File: src/rtl/xt_lbus_arbiter_if.sv
// Local-bus bundle between the LB masters, the arbiter and the LB slaves.
// The arbiter connects through the slave modport; masters and slave models use master.
interface xt_lbus_arbiter_if #(
   parameter int NUM_MASTER = 2
);
   localparam int NUM_SLAVE = 4;

   typedef struct packed {
      logic [5:0]  offset;
      logic [1:0]  write_width;
      logic [31:0] wdata;
   } lb_slave_t;

   logic [NUM_MASTER-1:0]        m_req;
   logic [NUM_MASTER-1:0]        m_we;
   logic [NUM_MASTER-1:0][7:0]   m_addr;
   logic [NUM_MASTER-1:0][1:0]   m_write_width;
   logic [NUM_MASTER-1:0][31:0]  m_wdata;
   logic [NUM_MASTER-1:0]        m_ready;
   logic [31:0]                  m_rdata;
   lb_slave_t                    lb_slave;
   logic [NUM_SLAVE-1:0]         s_re;
   logic [NUM_SLAVE-1:0]         s_we;
   logic [NUM_SLAVE-1:0][31:0]   s_rdata;

   modport slave (
      input  m_req, m_we, m_addr, m_write_width, m_wdata, s_rdata,
      output m_ready, m_rdata, lb_slave, s_re, s_we
   );

   modport master (
      output m_req, m_we, m_addr, m_write_width, m_wdata, s_rdata,
      input  m_ready, m_rdata, lb_slave, s_re, s_we
   );
endinterface

File: src/rtl/xt_lbus_arbiter.sv
// Round-robin local-bus arbiter: grants one master per access, strobes the addressed
// slave for one cycle, then returns a one-cycle ready with read data.
//
// state  | meaning
// IDLE   | arbitrate pending requests, capture the winner's access
// ACCESS | one-cycle s_re/s_we strobe to the decoded slave
// RESP   | one-cycle m_ready to the winner, read data on m_rdata
module xt_lbus_arbiter #(
   parameter int NUM_MASTER = 2
) (
   input  logic              clk,
   input  logic              rst_n,
   xt_lbus_arbiter_if.slave  bus
);
   localparam int GW = (NUM_MASTER > 1) ? $clog2(NUM_MASTER) : 1;

   typedef logic [GW-1:0] grant_t;
   typedef enum logic [1:0] {IDLE, ACCESS, RESP} state_t;

   localparam logic [NUM_MASTER-1:0] ONE_M = 1;

   state_t      state;
   grant_t      grant;
   grant_t      last_grant;
   grant_t      next_grant;
   grant_t      cand;
   logic        req_any;
   logic [1:0]  id;
   logic        we;
   logic [31:0] rdata_hold;

   // Scan from farthest to nearest after last_grant so the nearest requester wins.
   always_comb begin
      req_any    = 1'b0;
      next_grant = '0;
      cand       = '0;
      for (int i = NUM_MASTER; i >= 1; i--) begin
         cand = grant_t'((int'(last_grant) + i) % NUM_MASTER);
         if (bus.m_req[cand]) begin
            req_any    = 1'b1;
            next_grant = cand;
         end
      end
   end

   // Read data is only valid from the slave during RESP, so it is forwarded
   // combinationally then and held afterwards.
   always_comb begin
      if (state == RESP) bus.m_rdata = we ? 32'h0 : bus.s_rdata[id];
      else               bus.m_rdata = rdata_hold;
   end

   always_ff @(posedge clk or negedge rst_n) begin
      if (!rst_n) begin
         state        <= IDLE;
         grant        <= '0;
         last_grant   <= grant_t'(NUM_MASTER - 1);
         id           <= '0;
         we           <= 1'b0;
         rdata_hold   <= '0;
         bus.lb_slave <= '0;
         bus.s_re     <= '0;
         bus.s_we     <= '0;
         bus.m_ready  <= '0;
      end else begin
         case (state)
            IDLE: begin
               if (req_any) begin
                  grant                    <= next_grant;
                  id                       <= bus.m_addr[next_grant][7:6];
                  we                       <= bus.m_we[next_grant];
                  bus.lb_slave.offset      <= bus.m_addr[next_grant][5:0];
                  bus.lb_slave.write_width <= bus.m_write_width[next_grant];
                  bus.lb_slave.wdata       <= bus.m_wdata[next_grant];
                  bus.s_we <= bus.m_we[next_grant] ? (4'b0001 << bus.m_addr[next_grant][7:6]) : 4'b0000;
                  bus.s_re <= bus.m_we[next_grant] ? 4'b0000 : (4'b0001 << bus.m_addr[next_grant][7:6]);
                  state    <= ACCESS;
               end
            end
            ACCESS: begin
               bus.s_re    <= '0;
               bus.s_we    <= '0;
               bus.m_ready <= ONE_M << grant;
               state       <= RESP;
            end
            RESP: begin
               bus.m_ready <= '0;
               last_grant  <= grant;
               rdata_hold  <= bus.m_rdata;
               state       <= IDLE;
            end
            default: begin
               bus.s_re    <= '0;
               bus.s_we    <= '0;
               bus.m_ready <= '0;
               state       <= IDLE;
            end
         endcase
      end
   end
endmodule

File: src/flat_wrapper.sv
// flat-port wrapper written by rule: the top's interface ports become plain ports
module xt_lbus_arbiter_flat 
#(
   parameter int NUM_MASTER = 2
)
  (clk, rst_n, bus_m_req, bus_m_we, bus_m_addr, bus_m_write_width, bus_m_wdata, bus_s_rdata, bus_m_ready, bus_m_rdata, bus_lb_slave, bus_s_re, bus_s_we);
  xt_lbus_arbiter_if #(.NUM_MASTER(NUM_MASTER)) bus_i ();
  input  logic clk;
  input  logic rst_n;
  input wire logic [$bits(bus_i.m_req)-1:0] bus_m_req;
  input wire logic [$bits(bus_i.m_we)-1:0] bus_m_we;
  input wire logic [$bits(bus_i.m_addr)-1:0] bus_m_addr;
  input wire logic [$bits(bus_i.m_write_width)-1:0] bus_m_write_width;
  input wire logic [$bits(bus_i.m_wdata)-1:0] bus_m_wdata;
  input wire logic [$bits(bus_i.s_rdata)-1:0] bus_s_rdata;
  output wire logic [$bits(bus_i.m_ready)-1:0] bus_m_ready;
  output wire logic [$bits(bus_i.m_rdata)-1:0] bus_m_rdata;
  output wire logic [$bits(bus_i.lb_slave)-1:0] bus_lb_slave;
  output wire logic [$bits(bus_i.s_re)-1:0] bus_s_re;
  output wire logic [$bits(bus_i.s_we)-1:0] bus_s_we;
  assign bus_i.m_req = bus_m_req;
  assign bus_i.m_we = bus_m_we;
  assign bus_i.m_addr = bus_m_addr;
  assign bus_i.m_write_width = bus_m_write_width;
  assign bus_i.m_wdata = bus_m_wdata;
  assign bus_i.s_rdata = bus_s_rdata;
  assign bus_m_ready = bus_i.m_ready;
  assign bus_m_rdata = bus_i.m_rdata;
  assign bus_lb_slave = bus_i.lb_slave;
  assign bus_s_re = bus_i.s_re;
  assign bus_s_we = bus_i.s_we;
  xt_lbus_arbiter #(.NUM_MASTER(NUM_MASTER)) u_core (.clk(clk), .rst_n(rst_n), .bus(bus_i));
endmodule
File: config.mk
export PLATFORM = asap7
export DESIGN_NAME = xt_lbus_arbiter_flat
export DESIGN_NICKNAME = d
export VERILOG_FILES = /design/src/rtl/xt_lbus_arbiter_if.sv /design/src/rtl/xt_lbus_arbiter.sv /design/src/flat_wrapper.sv
export SDC_FILE = /design/constraint.sdc
export NUM_CORES = 1
export LEC_CHECK = 0
export BUFFER_PORTS_ARGS = -buffer_cell BUFx2_ASAP7_75t_R
export CORE_ASPECT_RATIO = 2
export CORE_UTILIZATION = 25
export CORNER = BC
export DETAILED_ROUTE_END_ITERATION = 12
export GPL_TIMING_DRIVEN = 0
export PLACE_DENSITY = 0.6
export SYNTH_ARGS = -nofsm -noshare
export SYNTH_HDL_FRONTEND = slang
export SYNTH_SLANG_ARGS = --single-unit
File: constraint.sdc
# times in ps, capacitances in fF
create_clock -name clk -period 420 [get_ports clk]
set_input_delay 84 -clock clk [delete_from_list [all_inputs] [get_ports clk]]
set_output_delay 84 -clock clk [all_outputs]
set_load 2 [all_outputs]
==> impl_metrics.tcl, run 1 <==
set metrics [dict create \
    outcome "finished, final reports clean" \
    ys_seq_area_share_pct 38.7 \
    wl_per_cell_um 2.20 \
    synth_top_area_share_pct 38.7 \
    final_nets 1338 \
    first_pass_iters 4 \
    die-height_um 28.4 \
    min-delay-start "u_core.bus.s_re[2]" \
    post_cts.repair.setup_buffers 0 \
    start_util_pct 25.3 \
    hold_viol 0 \
    core-area_um2 345 \
    worstMarginPinSlew_ps 115 \
    timing.final.max_slew_violations 0 \
    min_period_ps 335 \
    pwr-share-seq_pct 26.2 \
    critPathKind "reg -> out" \
    max_stage_delay_ps 55 \
    track_usage_pct 8.10 \
    cpMostUsedCell "BUFx2" \
    clock_skew_ps 2.82 \
    cts_tree "built" \
    syn_area_um2 87.2 \
    tns_ps 0 \
    startpoint_type "flip-flop" \
    viasPerCell 5.85 \
    row_count 97 \
    cts_resized 0 \
    p_per_area_nw_per_um2 18700 \
    cp_max_fo 10 \
    synthToLayoutAreaGrowth_pct 39.4 \
    timing.slew.headroom_pct 64.0 \
    dp_hpwl_um 2410 \
    syn_avg_cell_area_um2 0.121 \
    holdPathStages 1 \
    cp-end-kind "output port" \
    grt-ovfl-total 0 \
    netSwitchingFraction_pct 41.9 \
    r2r_setup_slack_ps 217 \
    crit_arrival_ps 251 \
    setup_viol 0 \
    reg2regPathDepth 6 \
    layout.cells.non_filler 1319 \
    r2r-end "u_core.bus.lb_slave[32]" \
    postCtsHoldBufs 0 \
    dp.cells 1303 \
    numCtsBuffers 9 \
    required_ps 336 \
    cts_max_level 3 \
    syn_inst 720 \
    root_buffer "BUFx8" \
    clockBufferDepth 2 \
    cap_violations 0 \
    synth_cell_types 23 \
    clock_latency_ps 43 \
    cp_top_family "buffers and inverters" \
    slowest_stage "DFFASRHQNx1" \
    p_int_uw 1320 \
    p_sw_uw 954 \
    antenna_cells 0 \
    ir_drop_uv 4610 \
    netlist_top_cells_area "DFFASRHQNx1 39%, OA211x2 15%, AO21x1 8.5%, INVx1 8.0%, NAND2x1 7.7%" \
    wirelength_um 2910 \
    p_comb_share_pct 62.4 \
    cts_sinks 89 \
    rr_startpoint "u_core.state[1]" \
    async_flop_share_pct 100 \
    synth.yosys.warnings 1 \
    dieArea_um2 432 \
    grt_pass1_vias 7403 \
    netlist_top_cells_count "159 x INVx1, 109 x OA211x2, 89 x DFFASRHQNx1" \
    crit_buf_inv 4 \
    cp_cell_sequence "INVx1 -> NOR2x1 -> BUFx3 -> BUFx2 -> AO21x1 -> BUFx2" \
    leakagePower_uw 0.0616 \
    cts.clk_slew.worst_paths_ps 15 \
    period_share_pct 79.7 \
    via_count 7722 \
    port_buffers 299 \
    fill_cells 1770 \
    grt_first_pass_wirelength_um 4260 \
    drc 0 \
    p_clk_share_pct 11.4 \
    fmax_mhz 2990 \
    ys.flop_type "DFFASRHQNx1" \
    drtIter0Drc 124 \
    io_pins 300 \
    yosysTopAreaCell "DFFASRHQNx1" \
    grt_max_degree 38 \
    drive_above_1_share_pct 48.1 \
    die-width_um 15.2 \
    antenna_left 0 \
    hp-class "reg -> reg" \
    synth.most_common_cell "INVx1" \
    hold_end "u_core.bus.s_re[2]" \
    synth_seq_cells 89 \
    rsz0062_at_grt "no" \
    gp_congestion 0.592 \
]
## metal layers
metal | track usage (%) | vias to the layer above | routed length [um]
M4 | 5.24 | 87 | 431
M2 | 16.3 | 4067 | 1020
M6 | 0 | 0 | 0
M5 | 2.35 | 2 | 102
M1 | - | 3044 | -
M7 | 0 | - | 0
M3 | 16.0 | 522 | 1350
## power groups by stage
stage | Combinational [uW] | Clock [uW] | Sequential (uW)
2_1_floorplan | 1070 | 0 | 590
3_3_place_gp | 1430 | 0 | 605
3_5_place_dp | 1430 | 0 | 604
4_1_cts | 1440 | 267 | 598
5_1_grt | 1500 | 276 | 605
6_report | 1420 | 260 | 597
## registers in the layout, indices dropped and copies added (netlist names)
| name | count |
|---|---|
| u_core.bus.lb_slave | 40 |
| u_core.rdata_hold | 32 |
| u_core.bus.s_re | 4 |
| u_core.bus.s_we | 4 |
| u_core.bus.m_ready | 2 |
| u_core.id | 2 |
| u_core.state | 2 |
| u_core.grant | 1 |
| u_core.last_grant | 1 |
| u_core.we | 1 |
## worst max-delay path by stage
stage                         start        endpoint  slack [ps]  cells after the start
floorplan           u_core.state[0]  bus_m_rdata[0]         172                      5
global placement    u_core.state[0]  bus_m_rdata[0]         131                      6
detailed placement  u_core.state[0]  bus_m_rdata[0]         132                      6
CTS                 u_core.state[0]  bus_m_rdata[0]          82                      6
global route        u_core.state[0]  bus_m_rdata[0]          73                      6
finish              u_core.state[0]  bus_m_rdata[9]          85                      6
## area by class of cell
cell class,instances,area [um2],share of cell area [%]
repair buffers,301,22.4,18.4
flip-flops and latches,89,33.7,27.7
clock inverters,5,0.423,0.348
clock buffers,11,2.04,1.68
well taps,194,5.66,4.65
inverters,161,7.09,5.83
multi-input cells,416,41.7,34.3
plain buffers,53,4.69,3.86
tie cells,89,3.89,3.20
## through the flow
step / cell area [um2] / hold slack, ps / utilization (%) / power, uW / worst slack (ps)
final: 122 / 38.5 / 35.3 / 2280 / 85.2
after global routing: 122 / 40.6 / 35.3 / 2380 / 72.9
after CTS: 122 / 39.0 / 35.3 / 2310 / 82.1
after detailed placement: 119 / 38.7 / 34.5 / 2040 / 132
after global placement: 119 / 38.6 / 34.4 / 2030 / 131
after floorplan: 91.1 / 37.3 / - / 1660 / 172
## layout by cell type (no fill, tap or decap), types with 33 or more instances in the layout
cell,netlist,routed
AOI21x1,42,42
AND2x2,34,34
TIEHIx1,1,89
NAND2x1,77,77
DFFASRHQNx1,89,89
BUFx2,36,335
INVx1,159,159
AO21x1,85,85
OA211x2,109,109
NOR2x1,33,33
## logic make-up after synthesis
group                  after synthesis  synth area share [%]
AO/OA/AOI/OAI                      266                  32.7
flip-flops                          89                  38.7
other                                1                0.0501
buffers and inverters              214                  13.5
AND/OR/NAND/NOR                    150                  15.1
Power figures use the tool's default switching activity.
==> run 2, diff against run 1 <==
==> constraint.sdc (replaced) <==
# times in ps, capacitances in fF
create_clock -name clk -period 320 [get_ports clk]
set_input_delay 64 -clock clk [delete_from_list [all_inputs] [get_ports clk]]
set_output_delay 64 -clock clk [all_outputs]
set_load 2 [all_outputs]
==> run 2 against run 1 <==
  * Global-route usage stayed put
  * Clock skew about the same
  * Sequential share of layout area about the same
  * Clock power is 31% higher
  * Clock-buffer cell count did not move
  * Combinational power is 32% higher
  * Critical path depth unchanged
  * Critical endpoint unchanged
  * Largest cell class unchanged
==> impl_metrics.tcl, run 2 (synthesis results as in run 1) <==
set metrics [dict create \
    viasPerCell 5.86 \
    core-area_um2 345 \
    cap_violations 0 \
    r2r-end "u_core.bus.lb_slave[32]" \
    via_count 7725 \
    clockBufferDepth 2 \
    rsz0062_at_grt "no" \
    period_share_pct 93.6 \
    postCtsHoldBufs 0 \
    fmax_mhz 3340 \
    grt-ovfl-total 0 \
    root_buffer "BUFx8" \
    worstMarginPinSlew_ps 115 \
    m2_length_um 1020 \
    min_period_ps 300 \
    port_buffers 299 \
    hp-class "in -> async" \
    required_ps 256 \
    p_sw_uw 1260 \
    startpoint_type "flip-flop" \
    grt_first_pass_wirelength_um 4260 \
    p_int_uw 1740 \
    dieArea_um2 432 \
    wl_m3_um 1350 \
    p_clk_share_pct 11.4 \
    cp-end-kind "output port" \
    antenna_cells 0 \
    finalCoreUtilization_pct 35.3 \
    leakagePower_uw 0.0616 \
    track_usage_pct 8.10 \
    ir_drop_uv 6060 \
    multi_input_area_um2 41.7 \
    largestRegisters "u_core.bus.lb_slave: 40 flops, u_core.rdata_hold: 32 flops" \
    synthToLayoutAreaGrowth_pct 39.5 \
    hold_viol 0 \
    first_pass_iters 4 \
    cts_resized 0 \
    largest_reg_flops 40 \
    gp_congestion 0.592 \
    drtIter0Drc 126 \
    crit_arrival_ps 236 \
    p_per_area_nw_per_um2 24600 \
    grt_max_degree 38 \
    wirelength_um 2910 \
    setup_viol 0 \
    p_comb_share_pct 62.4 \
    fill_cells 1769 \
    layout_common_cells "335 x BUFx2, 158 x INVx1, 109 x OA211x2" \
    timing.final.max_slew_violations 0 \
    die-width_um 15.2 \
    cp_max_fo 10 \
    cts_sinks 89 \
    start_util_pct 25.3 \
    numCtsBuffers 9 \
    drive_above_1_share_pct 48.3 \
    drc 0 \
    layout_commonest_cell "BUFx2" \
    row_count 97 \
    cts.clk_slew.worst_paths_ps 14 \
    clock_skew_ps 2.85 \
    dp_hpwl_um 2410 \
    top_register "u_core.bus.lb_slave" \
    timing.slew.headroom_pct 64.0 \
    post_cts.repair.setup_buffers 0 \
    grt_pass1_vias 7403 \
    cts_max_level 3 \
    rr_startpoint "u_core.state[1]" \
    antenna_left 0 \
    final_nets 1338 \
    clock_latency_ps 43 \
    cts_tree "built" \
    tns_ps 0 \
    wl_per_cell_um 2.20 \
    netSwitchingFraction_pct 41.9 \
    r2r_setup_slack_ps 113 \
    wl_m4_um 432 \
    ff_latch_area_um2 33.7 \
    reg2regPathDepth 6 \
    pwr-share-seq_pct 26.2 \
    io_pins 300 \
    die-height_um 28.4 \
    outcome "finished, final reports clean" \
    critPathKind "reg -> out" \
]
-- run 2: cell types whose count changed in the layout (fill, tap and decap cells not counted) --
cell    previous run  this run
INVx1            159       158
NOR2x2             0         1
NOR2x1            33        32
INVx2              1         2
-- run 2: cell type report --
cell class / instances / area share [%]
well taps: 194 / 4.65
repair buffers: 301 / 18.4
tie cells: 89 / 3.20
flip-flops and latches: 89 / 27.7
inverters: 161 / 5.83
plain buffers: 53 / 3.86
clock inverters: 5 / 0.347
clock buffers: 11 / 1.68
multi-input cells: 416 / 34.3
-- run 2: critical path: stages, from the launching register on --
cell and delay (ps):
DFFASRHQNx1 57, INVx2 19, NOR2x2 18, BUFx3 26
BUFx2 29, AO21x1 20, BUFx2 15
-- run 2: power groups by stage --
| stage | Clock (uW) | Sequential (uW) | Combinational, uW |
|---|---|---|---|
| 2_1_floorplan | 0 | 775 | 1410 |
| 3_3_place_gp | 0 | 794 | 1880 |
| 3_5_place_dp | 0 | 793 | 1880 |
| 4_1_cts | 351 | 784 | 1890 |
| 5_1_grt | 362 | 795 | 1970 |
| 6_report | 341 | 785 | 1870 |
-- run 2: stage by stage --
step / std cells / setup slack [ps] / area [um2] / total power, uW / hold slack [ps]
5_1_grt: 1319 / 9.07 / 122 / 3120 / 35.1
2_1_floorplan: 808 / 91.8 / 91.1 / 2180 / 37.3
4_1_cts: 1319 / 2.14 / 122 / 3030 / 35.5
3_3_place_gp: 1301 / 51.5 / 119 / 2670 / 38.6
3_5_place_dp: 1303 / 52.3 / 119 / 2680 / 38.7
6_report: 1319 / 20.4 / 122 / 2990 / 35.4
-- run 2: worst max-delay path by stage --
stage	from	to	slack (ps)	cells past startpoint
3_5_place_dp	u_core.state[0]	bus_m_rdata[0]	52	6
3_3_place_gp	u_core.state[0]	bus_m_rdata[0]	51	6
5_1_grt	u_core.state[0]	bus_m_rdata[0]	9	6
2_1_floorplan	u_core.state[0]	bus_m_rdata[0]	92	5
6_report	u_core.state[0]	bus_m_rdata[9]	20	6
4_1_cts	u_core.state[0]	bus_m_rdata[0]	2	6
-- run 2: layer usage --
layer / up-vias / global-route usage, %
M6: 0 / 0
M5: 2 / 2.35
M7: - / 0
M4: 87 / 5.24
M3: 518 / 16.0
M1: 3044 / -
M2: 4074 / 16.3
==> run 3, diff against run 2 <==
--- a/config.mk
+++ b/config.mk
@@ -5,7 +5,7 @@
 export SDC_FILE = /design/constraint.sdc
 export NUM_CORES = 1
 export LEC_CHECK = 0
-export BUFFER_PORTS_ARGS = -buffer_cell BUFx2_ASAP7_75t_R
+export BUFFER_PORTS_ARGS = -buffer_cell BUFx4_ASAP7_75t_R
 export CORE_ASPECT_RATIO = 2
 export CORE_UTILIZATION = 25
 export CORNER = BC
==> constraint.sdc (replaced) <==
# times in ps, capacitances in fF
create_clock -name clk -period 320 [get_ports clk]
set_input_delay 16 -clock clk [delete_from_list [all_inputs] [get_ports clk]]
set_output_delay 16 -clock clk [all_outputs]
set_load 2 [all_outputs]
==> run 3 against run 2 <==
  * Clock power down 7.6%
  * Critical path depth stayed put
  * Sequential share of layout area down 1.8 points
  * Sequential power down 0.5%
  * Sequential cell count did not move
  * Clock-buffer cell count down 2
  * Combinational power up 8%
  * Fmax rose by 11%
  * Global-route usage grew 0.20 points
  * Total power grew 4.2%
  * Wire length is 2.4% higher
  * Critical endpoint unchanged
  * Largest power group unchanged
==> impl_metrics.tcl, run 3 (synthesis results as in run 1) <==
set metrics [dict create \
    outcome "finished, final reports clean" \
    crit_end "bus_m_rdata[9]" \
    timing.slew.headroom_pct 26.5 \
    antenna_cells 0 \
    required_ps 304 \
    cts_resized 0 \
    period_share_pct 84.5 \
    gp_congestion 0.586 \
    viasPerCell 5.87 \
    track_usage_pct 8.30 \
    cts.clk_slew.worst_paths_ps 16 \
    crit_arrival_ps 254 \
    setup_viol 0 \
    place_ws_ps 96.7 \
    clockBufferDepth 2 \
    setup_slack_ps 49.7 \
    die-width_um 15.2 \
    clock_skew_ps 2.60 \
    grt-ovfl-total 0 \
    rr_startpoint "u_core.state[1]" \
    layout_common_cells "299 x BUFx4, 159 x INVx1, 109 x OA211x2" \
    start_util_pct 25.3 \
    cts_tree "built" \
    cts_sinks 89 \
    root_buffer "BUFx8" \
    top_register "u_core.bus.lb_slave" \
    p_per_area_nw_per_um2 23900 \
    fmax_mhz 3700 \
    grt_first_pass_wirelength_um 4340 \
    cts_max_level 3 \
    drtIter0Drc 117 \
    io_pins 300 \
    grt_max_degree 90 \
    dieArea_um2 432 \
    cp-end-kind "output port" \
    grt_pass1_vias 7510 \
    critPathKind "reg -> out" \
    worstMarginPinSlew_ps 235 \
    synthToLayoutAreaGrowth_pct 49.5 \
    core-area_um2 345 \
    slowest_stage "DFFASRHQNx1" \
    tns_ps 0 \
    dp_hpwl_um 2440 \
    timing.final.max_slew_violations 0 \
    drive_above_1_share_pct 48.5 \
    postCtsHoldBufs 4 \
    r2r-end "u_core.bus.lb_slave[32]" \
    rsz0062_at_grt "no" \
    first_pass_iters 3 \
    leakagePower_uw 0.0710 \
    final_nets 1346 \
    port_buffers 299 \
    via_count 7788 \
    min_period_ps 270 \
    wirelength_um 2980 \
    wl_per_cell_um 2.24 \
    crit_start "u_core.state[0]" \
    startpoint_type "flip-flop" \
    r2r_setup_slack_ps 119 \
    drc 0 \
    cp_cell_sequence "INVx1 -> NOR2x1 -> BUFx3 -> BUFx2 -> AO21x1 -> BUFx4" \
    row_count 97 \
    reg2regPathDepth 6 \
    die-height_um 28.4 \
    power_uw 3120 \
    numCtsBuffers 9 \
    clock_latency_ps 43 \
    largest_reg_flops 40 \
    hold_viol 0 \
    cap_violations 0 \
    largestRegisters "u_core.bus.lb_slave: 40 flops, u_core.rdata_hold: 32 flops" \
    finalCoreUtilization_pct 37.8 \
    ir_drop_uv 6520 \
    cp_max_fo 10 \
    post_cts.repair.setup_buffers 0 \
    max_stage_delay_ps 54 \
    hp-class "in -> reg" \
    layout_commonest_cell "BUFx4" \
    antenna_left 0 \
]
run 3: cell types whose count changed in the layout (fill, tap and decap cells not counted):
cell / delta
INVx3: -1
BUFx16f: -2
INVx4: +1
CKINVDCx5p33: +1
NOR2x2: -1
BUFx4: +299
NOR2x1: +1
INVx2: -1
INVx5: +1
INVx1: +1
BUFx12: -2
BUFx2: -289
run 3: critical path, delay by kind of cell, from the launching register on:
kind                   cells  cell delay [ps]
flip-flops                 1               54
AND/OR/NAND/NOR            1               26
buffers and inverters      4              100
AO/OA/AOI/OAI              1               21
run 3: power by group:
| group | switching [uW] | total [uW] | internal, uW | leakage, uW |
|---|---|---|---|---|
| sequential | 130 | 781 | 651 | 0.0102 |
| clock | 172 | 315 | 143 | 0.00187 |
| combinational | 961 | 2020 | 1060 | 0.0589 |
run 3: worst min path at each step:
stage	depth (start not counted)	slack [ps]	start	to
CTS	4	0.03	bus_m_wdata[41]	u_core.bus.lb_slave[9]
global placement	1	39	u_core.bus.s_we[0]	u_core.bus.s_we[0]
global route	4	0.1	bus_m_wdata[45]	u_core.bus.lb_slave[13]
floorplan	0	-10	rst_n	u_core.last_grant
finish	4	2	bus_m_wdata[56]	u_core.bus.lb_slave[24]
detailed placement	1	39	u_core.bus.s_re[3]	u_core.bus.s_re[3]
run 3: area by class of cell:
cell class              instances  area (um2)
fillers                      1772         215
multi-input cells             416        41.7
flip-flops and latches         89        33.7
repair buffers                309        31.2
inverters                     161        7.09
well taps                     194        5.66
plain buffers                  53        4.69
tie cells                      89        3.89
clock buffers                   9        1.57
clock inverters                 7       0.860
run 3: metal layers:
metal	GRT usage, %	routed length [um]	up-vias
M1	-	-	3060
M5	2.08	83	0
M2	16.2	1010	4107
M6	0	0	0
M3	17.0	1440	535
M4	5.40	448	86
M7	0	0	-
run 3: stage by stage:
| step | cells | hold WS [ps] | area, um2 |
|---|---|---|---|
| floorplan | 808 | -9.79 | 91.1 |
| global placement | 1301 | 38.8 | 127 |
| detailed placement | 1301 | 38.6 | 127 |
| CTS | 1321 | 0.0303 | 130 |
| global route | 1327 | 0.121 | 130 |
| finish | 1327 | 1.88 | 130 |
